[src/rtl/jk_pkg.sv]
// Shared types and the per-bit JK excitation rule for the JK bank write driver.
package jk_pkg;

  typedef enum logic [1:0] {
    StIdle,
    StDrive,
    StWait
  } state_e;

  localparam logic [1:0] JkHold   = 2'b00;
  localparam logic [1:0] JkReset  = 2'b01;
  localparam logic [1:0] JkSet    = 2'b10;
  localparam logic [1:0] JkToggle = 2'b11;

  // Returns {j, k} that moves a flop currently at q to target t.
  function automatic logic [1:0] jk_excite(input logic t, input logic q);
    if (t == q) begin
      return JkHold;
    end
    return t ? JkSet : JkReset;
  endfunction

endpackage

[src/rtl/jk_excite_driver_if.sv]
// Request/response and flop-bank signals between a caller, the JK driver and the bank.
interface jk_excite_driver_if #(
    parameter int unsigned WIDTH     = 4,
    parameter int unsigned MAX_RETRY = 3
);
  localparam int unsigned RetryW = (MAX_RETRY > 0) ? $clog2(MAX_RETRY + 1) : 1;

  logic              in_valid;
  logic              in_ready;
  logic [WIDTH-1:0]  in_target;
  logic [WIDTH-1:0]  j;
  logic [WIDTH-1:0]  k;
  logic [WIDTH-1:0]  q_fb;
  logic              busy;
  logic              done;
  logic              err;
  logic [RetryW-1:0] retries;

  modport master (
    output in_valid, in_target, q_fb,
    input  in_ready, j, k, busy, done, err, retries
  );

  modport slave (
    input  in_valid, in_target, q_fb,
    output in_ready, j, k, busy, done, err, retries
  );

endinterface

[src/rtl/jk_excite_bit.sv]
// One-bit JK excitation: picks hold/set/reset so the flop lands on its target.
module jk_excite_bit
  import jk_pkg::*;
(
    input  logic t_i,
    input  logic q_i,
    output logic j_o,
    output logic k_o
);

  logic [1:0] code;

  always_comb begin
    code = jk_excite(t_i, q_i);
    // A toggle would flip a flop on every DRIVE, so it is never let through.
    if (code == JkToggle) begin
      code = JkHold;
    end
  end

  assign {j_o, k_o} = code;

endmodule

[src/rtl/jk_excite_driver.sv]
// Write-side driver for a JK flop bank: one excitation pulse, settle, read back, retry.
module jk_excite_driver
  import jk_pkg::*;
#(
    parameter int unsigned WIDTH     = 4,
    parameter int unsigned SETTLE    = 2,
    parameter int unsigned MAX_RETRY = 3
) (
    input logic               clk,
    input logic               reset_n,
    jk_excite_driver_if.slave bus
);

  localparam int unsigned CntW   = (SETTLE > 1) ? $clog2(SETTLE) : 1;
  localparam int unsigned RetryW = (MAX_RETRY > 0) ? $clog2(MAX_RETRY + 1) : 1;

  state_e            state_q;
  logic [WIDTH-1:0]  target_q;
  logic [WIDTH-1:0]  j_q;
  logic [WIDTH-1:0]  k_q;
  logic [CntW-1:0]   cnt_q;
  logic [RetryW-1:0] retries_q;
  logic              done_q;
  logic              err_q;

  logic [WIDTH-1:0]  exc_t;
  logic [WIDTH-1:0]  exc_j;
  logic [WIDTH-1:0]  exc_k;

  // Fresh target on accept, held target on a retry re-drive.
  assign exc_t = (state_q == StIdle) ? bus.in_target : target_q;

  for (genvar i = 0; i < WIDTH; i++) begin : g_bit
    jk_excite_bit u_bit (
      .t_i (exc_t[i]),
      .q_i (bus.q_fb[i]),
      .j_o (exc_j[i]),
      .k_o (exc_k[i])
    );
  end

  always_ff @(posedge clk or negedge reset_n) begin
    if (!reset_n) begin
      state_q   <= StIdle;
      target_q  <= '0;
      j_q       <= '0;
      k_q       <= '0;
      cnt_q     <= '0;
      retries_q <= '0;
      done_q    <= 1'b0;
      err_q     <= 1'b0;
    end else begin
      done_q <= 1'b0;
      err_q  <= 1'b0;
      unique case (state_q)
        StIdle: begin
          if (bus.in_valid) begin
            target_q  <= bus.in_target;
            retries_q <= '0;
            j_q       <= exc_j;
            k_q       <= exc_k;
            state_q   <= StDrive;
          end
        end
        StDrive: begin
          j_q     <= '0;
          k_q     <= '0;
          cnt_q   <= CntW'(SETTLE - 1);
          state_q <= StWait;
        end
        StWait: begin
          if (cnt_q != '0) begin
            cnt_q <= cnt_q - CntW'(1);
          end else if (bus.q_fb == target_q) begin
            done_q  <= 1'b1;
            state_q <= StIdle;
          end else if (retries_q < RetryW'(MAX_RETRY)) begin
            retries_q <= retries_q + RetryW'(1);
            j_q       <= exc_j;
            k_q       <= exc_k;
            state_q   <= StDrive;
          end else begin
            err_q   <= 1'b1;
            state_q <= StIdle;
          end
        end
        default: state_q <= StIdle;
      endcase
    end
  end

  assign bus.in_ready = (state_q == StIdle);
  assign bus.busy     = (state_q != StIdle);
  assign bus.j        = j_q;
  assign bus.k        = k_q;
  assign bus.done     = done_q;
  assign bus.err      = err_q;
  assign bus.retries  = retries_q;

endmodule
[src/flat_wrapper.sv]
// flat-port wrapper written by rule: the top's interface ports become plain ports
module jk_excite_driver_flat import jk_pkg::*;
#(
    parameter int unsigned WIDTH     = 4,
    parameter int unsigned SETTLE    = 2,
    parameter int unsigned MAX_RETRY = 3
)
  (clk, reset_n, bus_in_valid, bus_in_target, bus_q_fb, bus_in_ready, bus_j, bus_k, bus_busy, bus_done, bus_err, bus_retries);
  jk_excite_driver_if #(.WIDTH(WIDTH), .MAX_RETRY(MAX_RETRY)) bus_i ();
  input logic clk;
  input logic reset_n;
  input wire logic [$bits(bus_i.in_valid)-1:0] bus_in_valid;
  input wire logic [$bits(bus_i.in_target)-1:0] bus_in_target;
  input wire logic [$bits(bus_i.q_fb)-1:0] bus_q_fb;
  output wire logic [$bits(bus_i.in_ready)-1:0] bus_in_ready;
  output wire logic [$bits(bus_i.j)-1:0] bus_j;
  output wire logic [$bits(bus_i.k)-1:0] bus_k;
  output wire logic [$bits(bus_i.busy)-1:0] bus_busy;
  output wire logic [$bits(bus_i.done)-1:0] bus_done;
  output wire logic [$bits(bus_i.err)-1:0] bus_err;
  output wire logic [$bits(bus_i.retries)-1:0] bus_retries;
  assign bus_i.in_valid = bus_in_valid;
  assign bus_i.in_target = bus_in_target;
  assign bus_i.q_fb = bus_q_fb;
  assign bus_in_ready = bus_i.in_ready;
  assign bus_j = bus_i.j;
  assign bus_k = bus_i.k;
  assign bus_busy = bus_i.busy;
  assign bus_done = bus_i.done;
  assign bus_err = bus_i.err;
  assign bus_retries = bus_i.retries;
  jk_excite_driver #(.WIDTH(WIDTH), .SETTLE(SETTLE), .MAX_RETRY(MAX_RETRY)) u_core (.clk(clk), .reset_n(reset_n), .bus(bus_i));
endmodule
[config.mk]
export PLATFORM = ihp-sg13g2
export DESIGN_NAME = jk_excite_driver_flat
export DESIGN_NICKNAME = d
export VERILOG_FILES = /design/src/rtl/jk_pkg.sv /design/src/rtl/jk_excite_driver_if.sv /design/src/rtl/jk_excite_bit.sv /design/src/rtl/jk_excite_driver.sv /design/src/flat_wrapper.sv
export SDC_FILE = /design/constraint.sdc
export NUM_CORES = 1
export LEC_CHECK = 0
export ABC_AREA = 0
export CORE_AREA = 18 18 81 84
export CTS_BUF_LIST = sg13g2_buf_2
export DETAILED_ROUTE_END_ITERATION = 10
export DIE_AREA = 0 0 99 102
export DONT_BUFFER_PORTS = 1
export GPL_ROUTABILITY_DRIVEN = 1
export SLEW_MARGIN = 20
export SYNTH_ARGS = -nofsm -noshare
export SYNTH_HDL_FRONTEND = slang
export SYNTH_SLANG_ARGS = --single-unit
[constraint.sdc]
create_clock -name clk -period 2.67 [get_ports clk]
set_input_delay 0.534 -clock clk [delete_from_list [all_inputs] [get_ports clk]]
set_output_delay 0.534 -clock clk [all_outputs]
set_load 0.1 [all_outputs]
======== Word level (Yosys, flattened, before mapping) ========
Cells that the tools add are included.
word-level totals
  bits in registers ....................... 19
  input port bits ......................... 11
  output and inout port bits .............. 14
  logic and storage cells ................. 85
operators by class
  add/subtract/negate cells ............... 2
  order comparisons ....................... 1
  equal/unequal tests ..................... 15
  multiplexer cells ....................... 50
  reductions and logical operators ........ 9
operator list
  operator                                                count
  two-way mux 2 bit                                       23
  two-way mux 4 bit                                       9
  case mux 4 bit (3 select lines)                         2
  two-way mux 1 bit                                       13
  == test 2 bit (second input constant)                   5
  AND reduction 5 bit                                     2
  inequality test 2 bit (second input constant)           3
  case mux 2 bit (3 select lines)                         1
  nonzero test 2 bit                                      3
  == test 1 bit                                           4
  == test 4 bit                                           1
  case mux 2 bit (2 select lines)                         1
  AND reduction 2 bit                                     2
  nonzero test 3 bit                                      1
  adder 2 x 1 -> 2 bit (second input constant)            1
  == test 2 x 1 -> 1 bit (second input constant)          1
  zero test 2 bit                                         1
  < comparator 2 bit (second input constant)              1
  inequality test 2 x 1 -> 1 bit (second input constant)  1
  case mux 1 bit (2 select lines)                         1
  subtractor 1 bit (second input constant)                1

======== Logic depth before layout (Yosys ltp) ========
Gate-level depths: netlist of the first run.
  depth in word-level cells ............... 11
  gate-level depth with buffers ........... 6
  gate-level depth less buffers ........... 4

======== Hierarchy ========
Synthesis of the first run repeated with hierarchy kept, for this count alone.
second synthesis, totals
  cell total of the unflattened synthesis .. 88
  area total of the unflattened synthesis .. 1729.0 sq um
modules (own cells, without submodules)
  module            times used  cells each  area each (sq um)  sequential area each (sq um)
  jk_excite_driver  1           80          1656.5             930.8
  jk_excite_bit     4           2           18.1               0.0

======== Least setup slack after synthesis of the first run ========
No wires, ideal clock.
  path type ............................... flip-flop to output port
  from .................................... reg u_core.state_q[1]
  to ...................................... out bus_busy
  arrival ................................. 1553 ps
  required time ........................... 2136 ps
  slack ................................... 583 ps
  stages on the path, launching flop included .. 4
  buffers on the path ..................... 1
  path through ............................ dfrbpq_1 buf_8 nor2_1 inv_1
on the way
  longest elaborated chain between the ends .. 1
RTL lines
  item                    line                    RTL
  from (decl)             jk_excite_driver.sv:17  state_e state_q;
  from (signal assigned)  jk_excite_driver.sv:44  state_q <= StIdle;
  from (signal assigned)  jk_excite_driver.sv:62  state_q <= StDrive;
  from (signal assigned)  jk_excite_driver.sv:69  state_q <= StWait;
  nonzero test 2 bit      jk_excite_driver.sv:93  assign bus.busy = (state_q != StIdle);
  to (decl)               flat_wrapper.sv:18      output wire logic [$bits(bus_i.busy)-1:0] bus_busy;
Every way passes these cells.

======== Worst setup path after layout of the first run ========
  from .................................... reg u_core.state_q[1]
  to ...................................... out bus_in_ready
on the way
  longest elaborated chain between the ends .. 1
RTL lines
  item             line                    RTL
  zero test 2 bit  jk_excite_driver.sv:92  assign bus.in_ready = (state_q == StIdle);
  to (decl)        flat_wrapper.sv:15      output wire logic [$bits(bus_i.in_ready)-1:0] bus_in_ready;
Every way passes these cells.

==> run summary, run 1 <==
The largest total area in the synthesized netlist belongs to sg13g2_dfrbpq_1. The post-synth net total was 110. The total setup buffers inserted after CTS was 0. The initial utilization of the core area, before any placement, comes to 44.9%. The overall via count from detail_route came out at 687.

Once detail routing completed, the nets flagged for antenna violations numbered 0. Adding up every negative setup slack in the final design gives 0 ns. Measured in cells, the most critical reg-to-reg path has a length of 4. The post-route DRC violation count is 0. The clock root buffer is sg13g2_buf_2.

For this block, the routed nets add up to 2950 um of wire. The logs give 119 for the layout net count and 25 for the number of primary I/O pins. The repair_antennas step left the layout with diodes totalling 0. The final number of hold-violating endpoints was 0. Max-cap violations in this run came to 0. After synthesis, the netlist uses 20 different library cells.

Buffers inserted during clock tree synthesis total 5. TritonCTS built the clock tree. The maximum buffer depth of the clock tree was 2; the number of global-route vias before repair was 688. The largest driver fanout on the critical path is 6, and the pre-CTS setup slack is 1.24 ns. Synthesis handed over a netlist of 99 instances.

STA classifies the critical path endpoint as an output port. Number of buffer cells added on primary ports: 0. The proportion of layout cells with a drive suffix above 1 works out to 4.67%. Setup repair after global routing left no endpoint under its margin.

Power spread over the standard cell area amounts to 668 nW/um^2. The class of the worst hold path was reg -> reg. The run gives 4.44% as the global-route usage over all layers. The tools report the number of max-fanout violations in the final report as 0.

The logs give 4010 um^2 for the area of the core and 771 um^2 for the area of the multi-input gates. The HPWL after detailed placement is 2330 um. The total number of yosys warnings is 1.

Compared with the post-synthesis result, the final layout area differs by 1.81%. By startpoint and endpoint, the worst setup path is classified as reg -> out. The logs give 0 for the total of cells resized after clock tree synthesis and 0 for the number of antenna violations at the first check in global routing. Along the worst hold path, the cell count comes to 2. The leftover overflow at the end of global routing came out at 0.

The synthesized design contains 19 register bits. At the worst endpoint, the required time is 2.14 ns. The pre-antenna-repair detailed-routing pass consisted of 4 iterations. The clock net in this run drives a total of 19 sinks.

Dividing the detail-routed wire length by the instance count gives 27.6 um. The die is 99 um wide. STA puts the critical path data arrival time at 0.87 ns. The wire length of the first global-routing pass is 4650 um. Overall power consumption after layout is estimated at 1.23 mW. Clock-pin slew was measured on the worst setup and hold paths at 0.06 ns. Buffers inserted to repair hold after CTS numbered 0. For the final number of setup-violating endpoints, the log shows 0. Routability-driven placement finished with a final weighted congestion of 0.496. The mean instance size in the synthesized netlist was 18.2 um^2; the final critical-path setup slack was 1.26 ns. The deepest level of the CTS H-tree is 2, and the number of vias per cell is 6.42. The static leakage was 144 nW; the area used by sequential logic in the layout was 931 um^2. In the finished design, the share of the clock period the worst path needs comes to 52.7%. The floorplan step set the die height to 102 um. The actual slew at the worst max-slew pin works out to 0.512 ns. The clock latency of the later-clocked register in the worst-skew pair was 0.18 ns; the cell area after synthesis was 1800 um^2. The violation count after the first detailed-routing iteration came out at 38. Maximum ir drop on the vdd rail: 0.00461 V. Based on the critical path, the design can be clocked at up to 710 MHz.

The design received a total of 0 well taps at floorplan. The flow ran to the end, and the final reports show no timing, DRC or antenna violations. The final critical path time including I/O delays and setup was 1.41 ns; the worst slew margin relative to its limit was 79.6%. Entering global routing, the biggest net connects 20 pins. In the post-synthesis netlist, the biggest area contributors are sg13g2_dfrbpq_1, sg13g2_mux2_1, sg13g2_a21oi_1. For the final worst clock skew, the log shows 0.00809 ns. The max-slew violation total from the final report was 0; the fill cell total of the finished layout was 238. The worst setup path is launched from a flip-flop. Of the synthesized area, sequential elements account for 51.7%. In this run the core area contains 17 standard-cell rows. The share of synthesized area in the top cell type comes to 51.7%. The area enclosed by the die boundary is 10100 um^2.
==> cells by family after synthesis <==
| family | count (synthesis) | share of synthesized area, % |
|---|---|---|
| and+or+nand+nor | 36 | 18.1 |
| DFF | 19 | 51.7 |
| AOI/OAI and AO/OA | 17 | 9.36 |
| buffers and inverters | 11 | 5.54 |
| muxes | 12 | 12.1 |
| xor gates and xnor gates | 4 | 3.22 |
==> cells in the final DEF, fill, tap and decap left out <==
cell type / n
sg13g2_buf_2: 5
sg13g2_a21oi_1: 10
sg13g2_a22oi_1: 1
sg13g2_o21ai_1: 3
sg13g2_dfrbpq_1: 19
sg13g2_mux2_1: 12
sg13g2_xnor2_1: 4
sg13g2_nor2b_1: 5
sg13g2_and2_1: 2
sg13g2_buf_1: 6
sg13g2_a21o_1: 2
sg13g2_a221oi_1: 1
sg13g2_nand3b_1: 5
sg13g2_and4_1: 1
sg13g2_nand4_1: 1
sg13g2_nor2_1: 5
sg13g2_nand2b_1: 3
sg13g2_nand2_1: 9
sg13g2_inv_1: 8
sg13g2_nor3_1: 5
==> stage by stage <==
stage	hold slack, ns	std cells	utilization (%)	area (um^2)
after floorplan	0.283	99	-	1800
after global placement	0.295	101	44.5	1780
after detailed placement	0.297	101	44.5	1780
after CTS	0.315	107	45.7	1830
after global routing	0.348	107	45.7	1830
final	0.314	107	45.7	1830
==> metal layers <==
| layer | GRT usage (%) | vias to the layer above | routed length, um |
|---|---|---|---|
| Metal5 | 0 | - | 0 |
| Metal4 | 0 | 0 | 37 |
| Metal3 | 7.10 | 11 | 1320 |
| Metal2 | 11.0 | 309 | 1590 |
| Metal1 | - | 367 | - |
==> area by class of cell <==
class	count	share of cell area [%]
flip-flops and latches	19	50.7
multi-input cells	69	42.0
clock buffers	5	2.47
repair buffers	6	2.37
inverters	7	2.08
clock inverters	1	0.297
==> synth_stat cells (all sizes together) <==
cell type,instances
dfrbpq,19
buf,4
a21oi,10
o21ai,3
inv,7
nor3,5
nand3b,5
nand2,9
nor2b,5
nand4,1
mux2,12
a221oi,1
a22oi,1
and4,1
nand2b,3
and2,2
a21o,2
nor2,5
xnor2,4
==> sequential cells by signal (all words and copies together), names as in the netlist <==
name	flops
u_core.bus.j	4
u_core.target_q	4
u_core.bus.done	1
u_core.bus.err	1
u_core.bus.k	4
u_core.state_q	2
u_core.cnt_q	1
u_core.bus.retries	2
==> report_power, final <==
part / total [mW] / switching (mW) / internal (mW)
combinational: 0.368 / 0.203 / 0.165
clock: 0.0943 / 0.0559 / 0.0383
sequential: 0.764 / 0.233 / 0.531
total: 1.23 / 0.492 / 0.734
==> worst max-delay path, stage by stage, from the launching register on <==
cell and delay [ns]:
sg13g2_dfrbpq_1 0.22, sg13g2_nor2_1 0.10, sg13g2_buf_1 0.37
==> path summary, 6_finish.rpt <==
kind	from	to	slack [ns]
setup / recovery	u_core.state_q[1]	bus_in_ready	1.26
hold / removal	u_core.cnt_q	u_core.state_q[1]	0.31
setup reg to reg	u_core.state_q[1]	u_core.target_q[3]	1.30
hold reg to reg	u_core.cnt_q	u_core.state_q[1]	0.31
max in group asynchronous	reset_n	u_core.bus.k[2]	2.20
min in group asynchronous	reset_n	u_core.target_q[0]	0.44
(Power assumes the default switching activity.)
==> run 2: changes to the inputs <==
--- a/config.mk
+++ b/config.mk
@@ -5,7 +5,7 @@
 export SDC_FILE = /design/constraint.sdc
 export NUM_CORES = 1
 export LEC_CHECK = 0
-export ABC_AREA = 0
+export ABC_AREA = 1
 export CORE_AREA = 18 18 81 84
 export CTS_BUF_LIST = sg13g2_buf_2
 export DETAILED_ROUTE_END_ITERATION = 10
==> constraint.sdc (replaced) <==
create_clock -name clk -period 1.5 [get_ports clk]
set_input_delay 0.3 -clock clk [delete_from_list [all_inputs] [get_ports clk]]
set_output_delay 0.3 -clock clk [all_outputs]
set_load 0.1 [all_outputs]
==> run 2 against run 1 <==
First-iteration DRC count is 11% higher. Routed wire length up 0.47%. Setup slack worse by 1.0 ns. Utilization increased by 0.81 points. Sequential share of layout area down 0.89 points. Count of clock-buffer cells in the layout unchanged. Register-to-register slack got worse by 0.87 ns. Via count is 14% higher. Die area unchanged. Critical path depth is 1 higher. Power up 71%. Largest cell class unchanged. Largest power group unchanged. Highest routed layer unchanged.
==> run summary, run 2 <==
The flow ran to the end, and the final reports show no timing, DRC or antenna violations. The tools report the post-synth net total as 134 (+22%). Setup repair after global routing left no endpoint under its margin. The maximum ir drop on the vdd rail is 0.00394 V (-15%), and the number of buffer cells added on primary ports is 0 (unchanged).

The sequential area share after synthesis is 52.3% (+0.63 points), and the length of the first detailed-routing pass in iterations is 4 (unchanged). The proportion of layout cells with a drive suffix above 1 came out at 10.4% (+5.7 points). The final critical-path setup slack was 0.263 ns (-0.998 ns); the final wirelength was 2960 um (+0.47%). The cell with the biggest individual delay on the critical path is sg13g2_buf_1. Delay contributed by the slowest stage of the critical path: 0.35 ns (-0.02 ns). The timing-limited maximum frequency was 809 MHz; the wire length of the first global-routing pass was 4670 um (+0.45%). For the largest net degree at the start of global routing, the log shows 20 (unchanged).

In the layout the commonest cells are sg13g2_nand2_1, sg13g2_dfrbpq_1, sg13g2_inv_1. In the post-synthesis netlist, the biggest area contributors are sg13g2_dfrbpq_1, sg13g2_nand2_1, sg13g2_inv_1. Total of cells resized after clock tree synthesis: 0 (unchanged). For the clock latency of the later-clocked register in the worst-skew pair, the log shows 0.19 ns (about the same).

The tools report the pre-CTS setup slack as 0.440 ns (-0.796 ns). Total power of the final layout: 2.09 mW (+71%). The number of max-fanout violations in the final report is 0 (unchanged).

For this run, the leading register cell type out of synthesis is sg13g2_dfrbpq_1. The largest driver fanout on the critical path was 4 (-2). The final sum of negative setup slack was 0 ns (unchanged); the worst endpoint data arrival time was 0.94 ns (+0.07 ns).

The number of global-route vias before repair was 766 (+11%); the routed length per placed instance was 22.0 um (-20%). Total setup buffers inserted after CTS: 0 (unchanged). The area overhead of the layout relative to synthesis was 4.89%. Power per standard cell area: 1120 nW/um^2 (+68%). For the number of hold buffers added after CTS, the log shows 0 (unchanged). The run gives 147 (+24%) as the layout net count. The run gives 123 (+24%) as the cell count after synthesis.

Class of the worst hold path: in -> async. The die extent in y was 102 um (unchanged); the required time at the endpoint of the critical path was 1.20 ns (-0.94 ns). STA classifies the critical path startpoint as a flip-flop. The total of max-cap violations came out at 0 (unchanged). The number of vias per cell is 5.82 (-9.3%), and the area fraction of the dominant cell type after synthesis is 52.3% (+0.63 points).

The start-to-end type of the worst setup path was reg -> out. The actual slew at the worst max-slew pin is 0.466 ns (-0.0465 ns). Area enclosed by the die boundary: 10100 um^2 (unchanged). The logs give 139 nW (-3.3%) for the static leakage and 16 (-20%) for the distinct cell type count after synthesis. The tap cell count is 0 (unchanged). The cell area after synthesis was 1780 um^2 (-1.2%); the area of the core was 4010 um^2 (unchanged). The run gives 0 (unchanged) as the final number of hold-violating endpoints.

The cell family contributing the most delay on the critical path is buffers and inverters. The clock transition time at the flip-flop clock pins of the worst setup and hold paths is 0.06 ns (about the same), and the max-slew violation total from the final report is 0 (unchanged). The flop and latch count out of synthesis was 19 (unchanged); the HPWL after detailed placement was 2330 um (+0.10%). The number of antenna violations at the first check in global routing was 0 (unchanged). The run gives 0 (unchanged) as the count of antenna-violating nets left after detailed routing.

The overall via count from detail_route came out at 786 (+14%). For the number of CTS-inserted buffers, the log shows 5 (unchanged). After synthesis, the most frequently instantiated cells are sg13g2_nand2_1, sg13g2_dfrbpq_1, sg13g2_inv_1.

The initial core utilization was 44.4% (-0.54 points). sg13g2_dfrbpq_1 takes more of the synthesized area than any other cell. Total number of yosys warnings: 1 (unchanged).

The violation count after the first detailed-routing iteration is 42 (+11%). The logs give 0 (unchanged) for the leftover overflow at the end of global routing and 0 (unchanged) for the final number of setup-violating endpoints. The die width is 99 um (unchanged), and the post-route DRC violation count is 0 (unchanged). The worst slew margin relative to its limit is 81.4% (+1.9 points), and the row count is 17 (unchanged). Number of primary I/O pins: 25 (unchanged). The library cell used most frequently in the layout, excluding fill and tap cells, is sg13g2_nand2_1. For the final worst clock skew, the log shows 0.00931 ns (+0.00121 ns). The critical path buffer and inverter count was 2 (+1).

The sink count of the clock tree came out at 19 (unchanged). The final critical path time including I/O delays and setup is 1.24 ns. Maximum buffer depth of the clock tree: 2 (unchanged).

The deepest level of the CTS H-tree is 2 (unchanged). The signal on the critical path passes through nor2_2 -> inv_2 -> buf_1. The mean instance size in the synthesized netlist was 14.5 um^2 (-20%); the global-route usage over all layers was 4.43% (-0.010 points).

The final critical path takes up 82.4% of the cycle. TritonCTS built the clock tree. The antenna cell count was 0 (unchanged). By instance count, the leading cell after synthesis is sg13g2_nand2_1.

The tree is rooted in a sg13g2_buf_2. Endpoint class of the critical path: an output port. The final estimated routing congestion in global placement is 0.459 (-7.4%).
[run 2: cell type report]
type / instances / area (um^2)
Fill cell: 247 / 2140
Clock buffer: 5 / 45.4
Inverter: 17 / 99.8
Clock inverter: 1 / 5.44
Multi-Input combinational cell: 86 / 735
Timing Repair Buffer: 7 / 50.8
Sequential cell: 19 / 931
[run 2: layer usage]
| layer | up-vias | GRT usage, % | wire, um |
|---|---|---|---|
| Metal5 | - | 0 | 0 |
| Metal4 | 0 | 0 | 89 |
| Metal3 | 13 | 6.69 | 1260 |
| Metal2 | 348 | 11.5 | 1620 |
| Metal1 | 425 | - | - |
[run 2: cell families after synthesis]
kind of cell | after synthesis | synth area share, %
AO/OA/AOI/OAI | 10 | 5.10
XOR/XNOR | 4 | 3.26
buffers and inverters | 18 | 6.42
AND/OR/NAND/NOR | 72 | 32.9
flip-flops | 19 | 52.3
[run 2: power breakdown]
part / switching [mW] / total, mW / internal, mW
clock network: 0.110 / 0.178 / 0.0683
registers: 0.300 / 1.23 / 0.930
logic: 0.485 / 0.686 / 0.201
[run 2: stage by stage]
| step | area (um^2) | utilization (%) | instances | hold slack (ns) |
|---|---|---|---|---|
| 2_1_floorplan | 1780 | - | 123 | 0.269 |
| 4_1_cts | 1870 | 46.6 | 135 | 0.195 |
| 3_5_place_dp | 1820 | 45.3 | 129 | 0.294 |
| 6_report | 1870 | 46.6 | 135 | 0.197 |
| 5_1_grt | 1870 | 46.6 | 135 | 0.170 |
| 3_3_place_gp | 1820 | 45.3 | 129 | 0.285 |
[run 2: worst paths after layout]
path	start	endpoint	slack (ns)	depth (start not counted)
worst max-delay path	u_core.state_q[1]	bus_busy	0.26	3
worst min register to register	u_core.cnt_q	u_core.bus.done	0.32	1
worst min-delay path	reset_n	u_core.bus.retries[1]	0.20	0
worst max register to register	u_core.state_q[1]	u_core.bus.k[0]	0.43	7
min in group clk	bus_in_target[0]	u_core.target_q[0]	0.23	2
max in group asynchronous	reset_n	u_core.bus.k[1]	1.27	0
[run 2: worst register-to-register path, stage by stage (launching register included)]
cell	delay, ns
sg13g2_dfrbpq_1	0.25
sg13g2_nor2_2	0.11
sg13g2_buf_1	0.17
sg13g2_nand2_1	0.08
sg13g2_o21ai_1	0.06
sg13g2_and3_1	0.14
sg13g2_nand3_1	0.08
sg13g2_nand2_1	0.05
==> run 3: changes to the inputs <==
--- a/config.mk
+++ b/config.mk
@@ -12,6 +12,7 @@
 export DIE_AREA = 0 0 99 102
 export DONT_BUFFER_PORTS = 1
 export GPL_ROUTABILITY_DRIVEN = 1
+export PLACE_DENSITY = 0.65
 export SLEW_MARGIN = 20
 export SYNTH_ARGS = -nofsm -noshare
 export SYNTH_HDL_FRONTEND = slang
==> constraint.sdc (replaced) <==
create_clock -name clk -period 1.1 [get_ports clk]
set_input_delay 0.22 -clock clk [delete_from_list [all_inputs] [get_ports clk]]
set_output_delay 0.22 -clock clk [all_outputs]
set_load 0.1 [all_outputs]
==> run 3 against run 2 <==
Design area increased by 7.3%. Combinational power increased by 92%. Critical path depth unchanged. Global-route usage increased by 0.073 points.
==> run summary, run 3 (synthesis gave the netlist of run 2 again) <==
The largest driver fanout on the critical path was 5 (+1); the final number of hold-violating endpoints was 0 (unchanged). The run gives 0.82 ns (-0.12 ns) as the worst endpoint data arrival time. The maximum buffer depth of the clock tree is 2 (unchanged), and the actual slew at the worst max-slew pin is 0.436 ns (-0.0294 ns). The fill cell total of the finished layout was 260 (+5.3%).

The run finished with clean final reports. Initial core utilization: 44.4% (unchanged). The proportion of layout cells with a drive suffix above 1 was 23.0% (+13 points). The count of antenna-violating nets left after detailed routing came out at 0 (unchanged). Leaving out fill and tap cells, the most frequent cells in the layout are sg13g2_nand2_1, sg13g2_buf_2, sg13g2_inv_1, sg13g2_dfrbpq_1, sg13g2_nor2_1. The row count was 17 (unchanged). The clock root buffer is sg13g2_buf_2. For the antenna cell count, the log shows 0 (unchanged). The logs give 1250 um (-0.16%) for the Metal3 wirelength from detailed routing and 4010 um^2 (unchanged) for the area of the core.

Of the available clock period, the critical path in the final layout requires 94.8%. For the number of antenna violations at the first check in global routing, the log shows 0 (unchanged). The number of global-route vias before repair came out at 840 (+9.7%).

STA classifies the critical path endpoint as an output port. The instance area at placement is 1920 um^2 (+5.9%), and the die width is 99 um (unchanged). The layout net count came out at 158 (+7.5%). The start-to-end type of the worst setup path is reg -> out. The slowest stage of the critical path belongs to the cell sg13g2_dfrbpq_2. The number of buffer cells added on primary ports was 0 (unchanged); the total of max-cap violations was 0 (unchanged).

The logs give 0 (unchanged) for the post-route DRC violation count and 1730 um (+7.0%) for the wire length on Metal2. The logs give 19 (unchanged) for the sink count of the clock tree and 82.6% (+1.2 points) for the worst slew margin relative to its limit. Based on the critical path, the design can be clocked at up to 959 MHz. The area of the multi-input gates is 735 um^2 (unchanged).

The maximum ir drop on the vdd rail is 0.00632 V (+61%), and the final wirelength is 3060 um (+3.1%). From synthesis to final layout, the design area changed by 12.5%. The tools report the violation count after the first detailed-routing iteration as 49 (+17%). The required time at the endpoint of the critical path came out at 0.88 ns (-0.32 ns). The power per standard cell area came out at 1500 nW/um^2 (+34%). The die extent in y came out at 102 um (unchanged). The length of the first detailed-routing pass in iterations was 4 (unchanged). The final estimated routing congestion in global placement was 0.459 (-0.11%); the overall via count from detail_route was 808 (+2.8%). The leftover overflow at the end of global routing was 0 (unchanged). The wire length of the first global-routing pass came out at 4880 um (+4.5%).

The final worst clock skew was 0.0147 ns (+0.00536 ns). Startpoint type of the worst setup path: a flip-flop. For the max-slew violation total from the final report, the log shows 0 (unchanged). The total power of the final layout was 3.00 mW (+43%). The logs give 5 (unchanged) for the number of CTS-inserted buffers and 20 (unchanged) for the largest net degree at the start of global routing.

The delay contributed by the slowest stage of the critical path works out to 0.23 ns (-0.12 ns). For the clock latency of the later-clocked register in the worst-skew pair, the log shows 0.19 ns (about the same). The clock transition time at the flip-flop clock pins of the worst setup and hold paths is 0.07 ns (about the same), and the number of max-fanout violations in the final report is 0 (unchanged). The HPWL after detailed placement is 2350 um (+0.80%), and the global-route usage over all layers is 4.51% (+0.073 points). The number of vias per cell was 5.46 (-6.2%); the cell area after layout was 2000 um^2 (+7.3%). The most common cell after layout, fill and taps aside is sg13g2_nand2_1. Walking the worst path, the cells encountered are nor2_2 -> buf_1 -> buf_4. The Metal4 routed wirelength was 69 um (-22%); the routed length per placed instance was 20.6 um (-6.0%).

Area used by sequential logic in the layout: 936 um^2 (+0.58%). Worst hold slack after final layout: 0.120 ns (-0.0775 ns). The area enclosed by the die boundary is 10100 um^2 (unchanged).

The critical path buffer and inverter count works out to 2 (unchanged). The number of primary I/O pins is 25 (unchanged). TritonCTS built the clock tree. The run gives 2 (unchanged) as the deepest level of the CTS H-tree. The class of the worst hold path is in -> async. On the critical path the largest part of the delay comes from buffers and inverters. The tap cell count was 0 (unchanged); the final number of setup-violating endpoints was 0 (unchanged).

Static leakage: 129 nW (-7.1%). The final design utilization is 50.0% (+3.4 points), and the final critical path time including I/O delays and setup is 1.04 ns.
-- run 3: path summary, 6_finish.rpt --
path	start	to	slack (ns)	cells after the start
hold / removal	reset_n	u_core.target_q[0]	0.12	0
max in group asynchronous	reset_n	u_core.bus.k[0]	0.94	0
min in group clk	bus_in_target[2]	u_core.target_q[2]	0.15	2
setup / recovery	u_core.state_q[1]	bus_in_ready	0.06	3
hold reg to reg	u_core.bus.k[0]	u_core.bus.k[0]	0.29	2
setup reg to reg	u_core.state_q[1]	u_core.bus.j[2]	0.12	7
-- run 3: final cells by class --
| class | count | share of cell area, % |
|---|---|---|
| flip-flops and latches | 19 | 46.7 |
| multi-input cells | 86 | 36.7 |
| repair buffers | 18 | 8.15 |
| inverters | 17 | 4.98 |
| clock buffers | 7 | 3.17 |
| clock inverters | 1 | 0.272 |
-- run 3: worst reg2reg max path, stage delays in order (launching register included) --
cell             delay [ns]
sg13g2_dfrbpq_2        0.23
sg13g2_nor2_2          0.11
sg13g2_buf_2           0.13
sg13g2_nor2_1          0.04
sg13g2_a21oi_1         0.10
sg13g2_and2_1          0.11
sg13g2_nand3_1         0.08
sg13g2_nand2_1         0.06
-- run 3: through the flow --
step / setup TNS, ns / cells / setup WS (ns)
final: 0 / 148 / 0.0570
after global routing: -0.00543 / 148 / -0.00543
after CTS: 0 / 147 / 0.0419
after detailed placement: 0 / 139 / 0.0901
after global placement: 0 / 139 / 0.125
after floorplan: 0 / 123 / 0.0187
-- run 3: repair_timing --
action	CTS	global route
hold buffers	0	0
setup buffers	0	1
endpoints found under the setup margin	0	7
resized for setup	0	2
-- run 3: where the power goes --
part,internal [mW],total [mW],switching (mW)
registers,1.27,1.39,0.120
logic,0.353,1.32,0.972
clock network,0.128,0.284,0.156
total,1.75,3.00,1.25
-- run 3: routing by layer --
| metal | global-route usage (%) | part of all wire, % | up-vias |
|---|---|---|---|
| Metal5 | 0 | 0 | - |
| Metal4 | 0 | 2.3 | 0 |
| Metal3 | 6.50 | 41 | 15 |
| Metal2 | 12.1 | 57 | 345 |
| Metal1 | - | - | 448 |
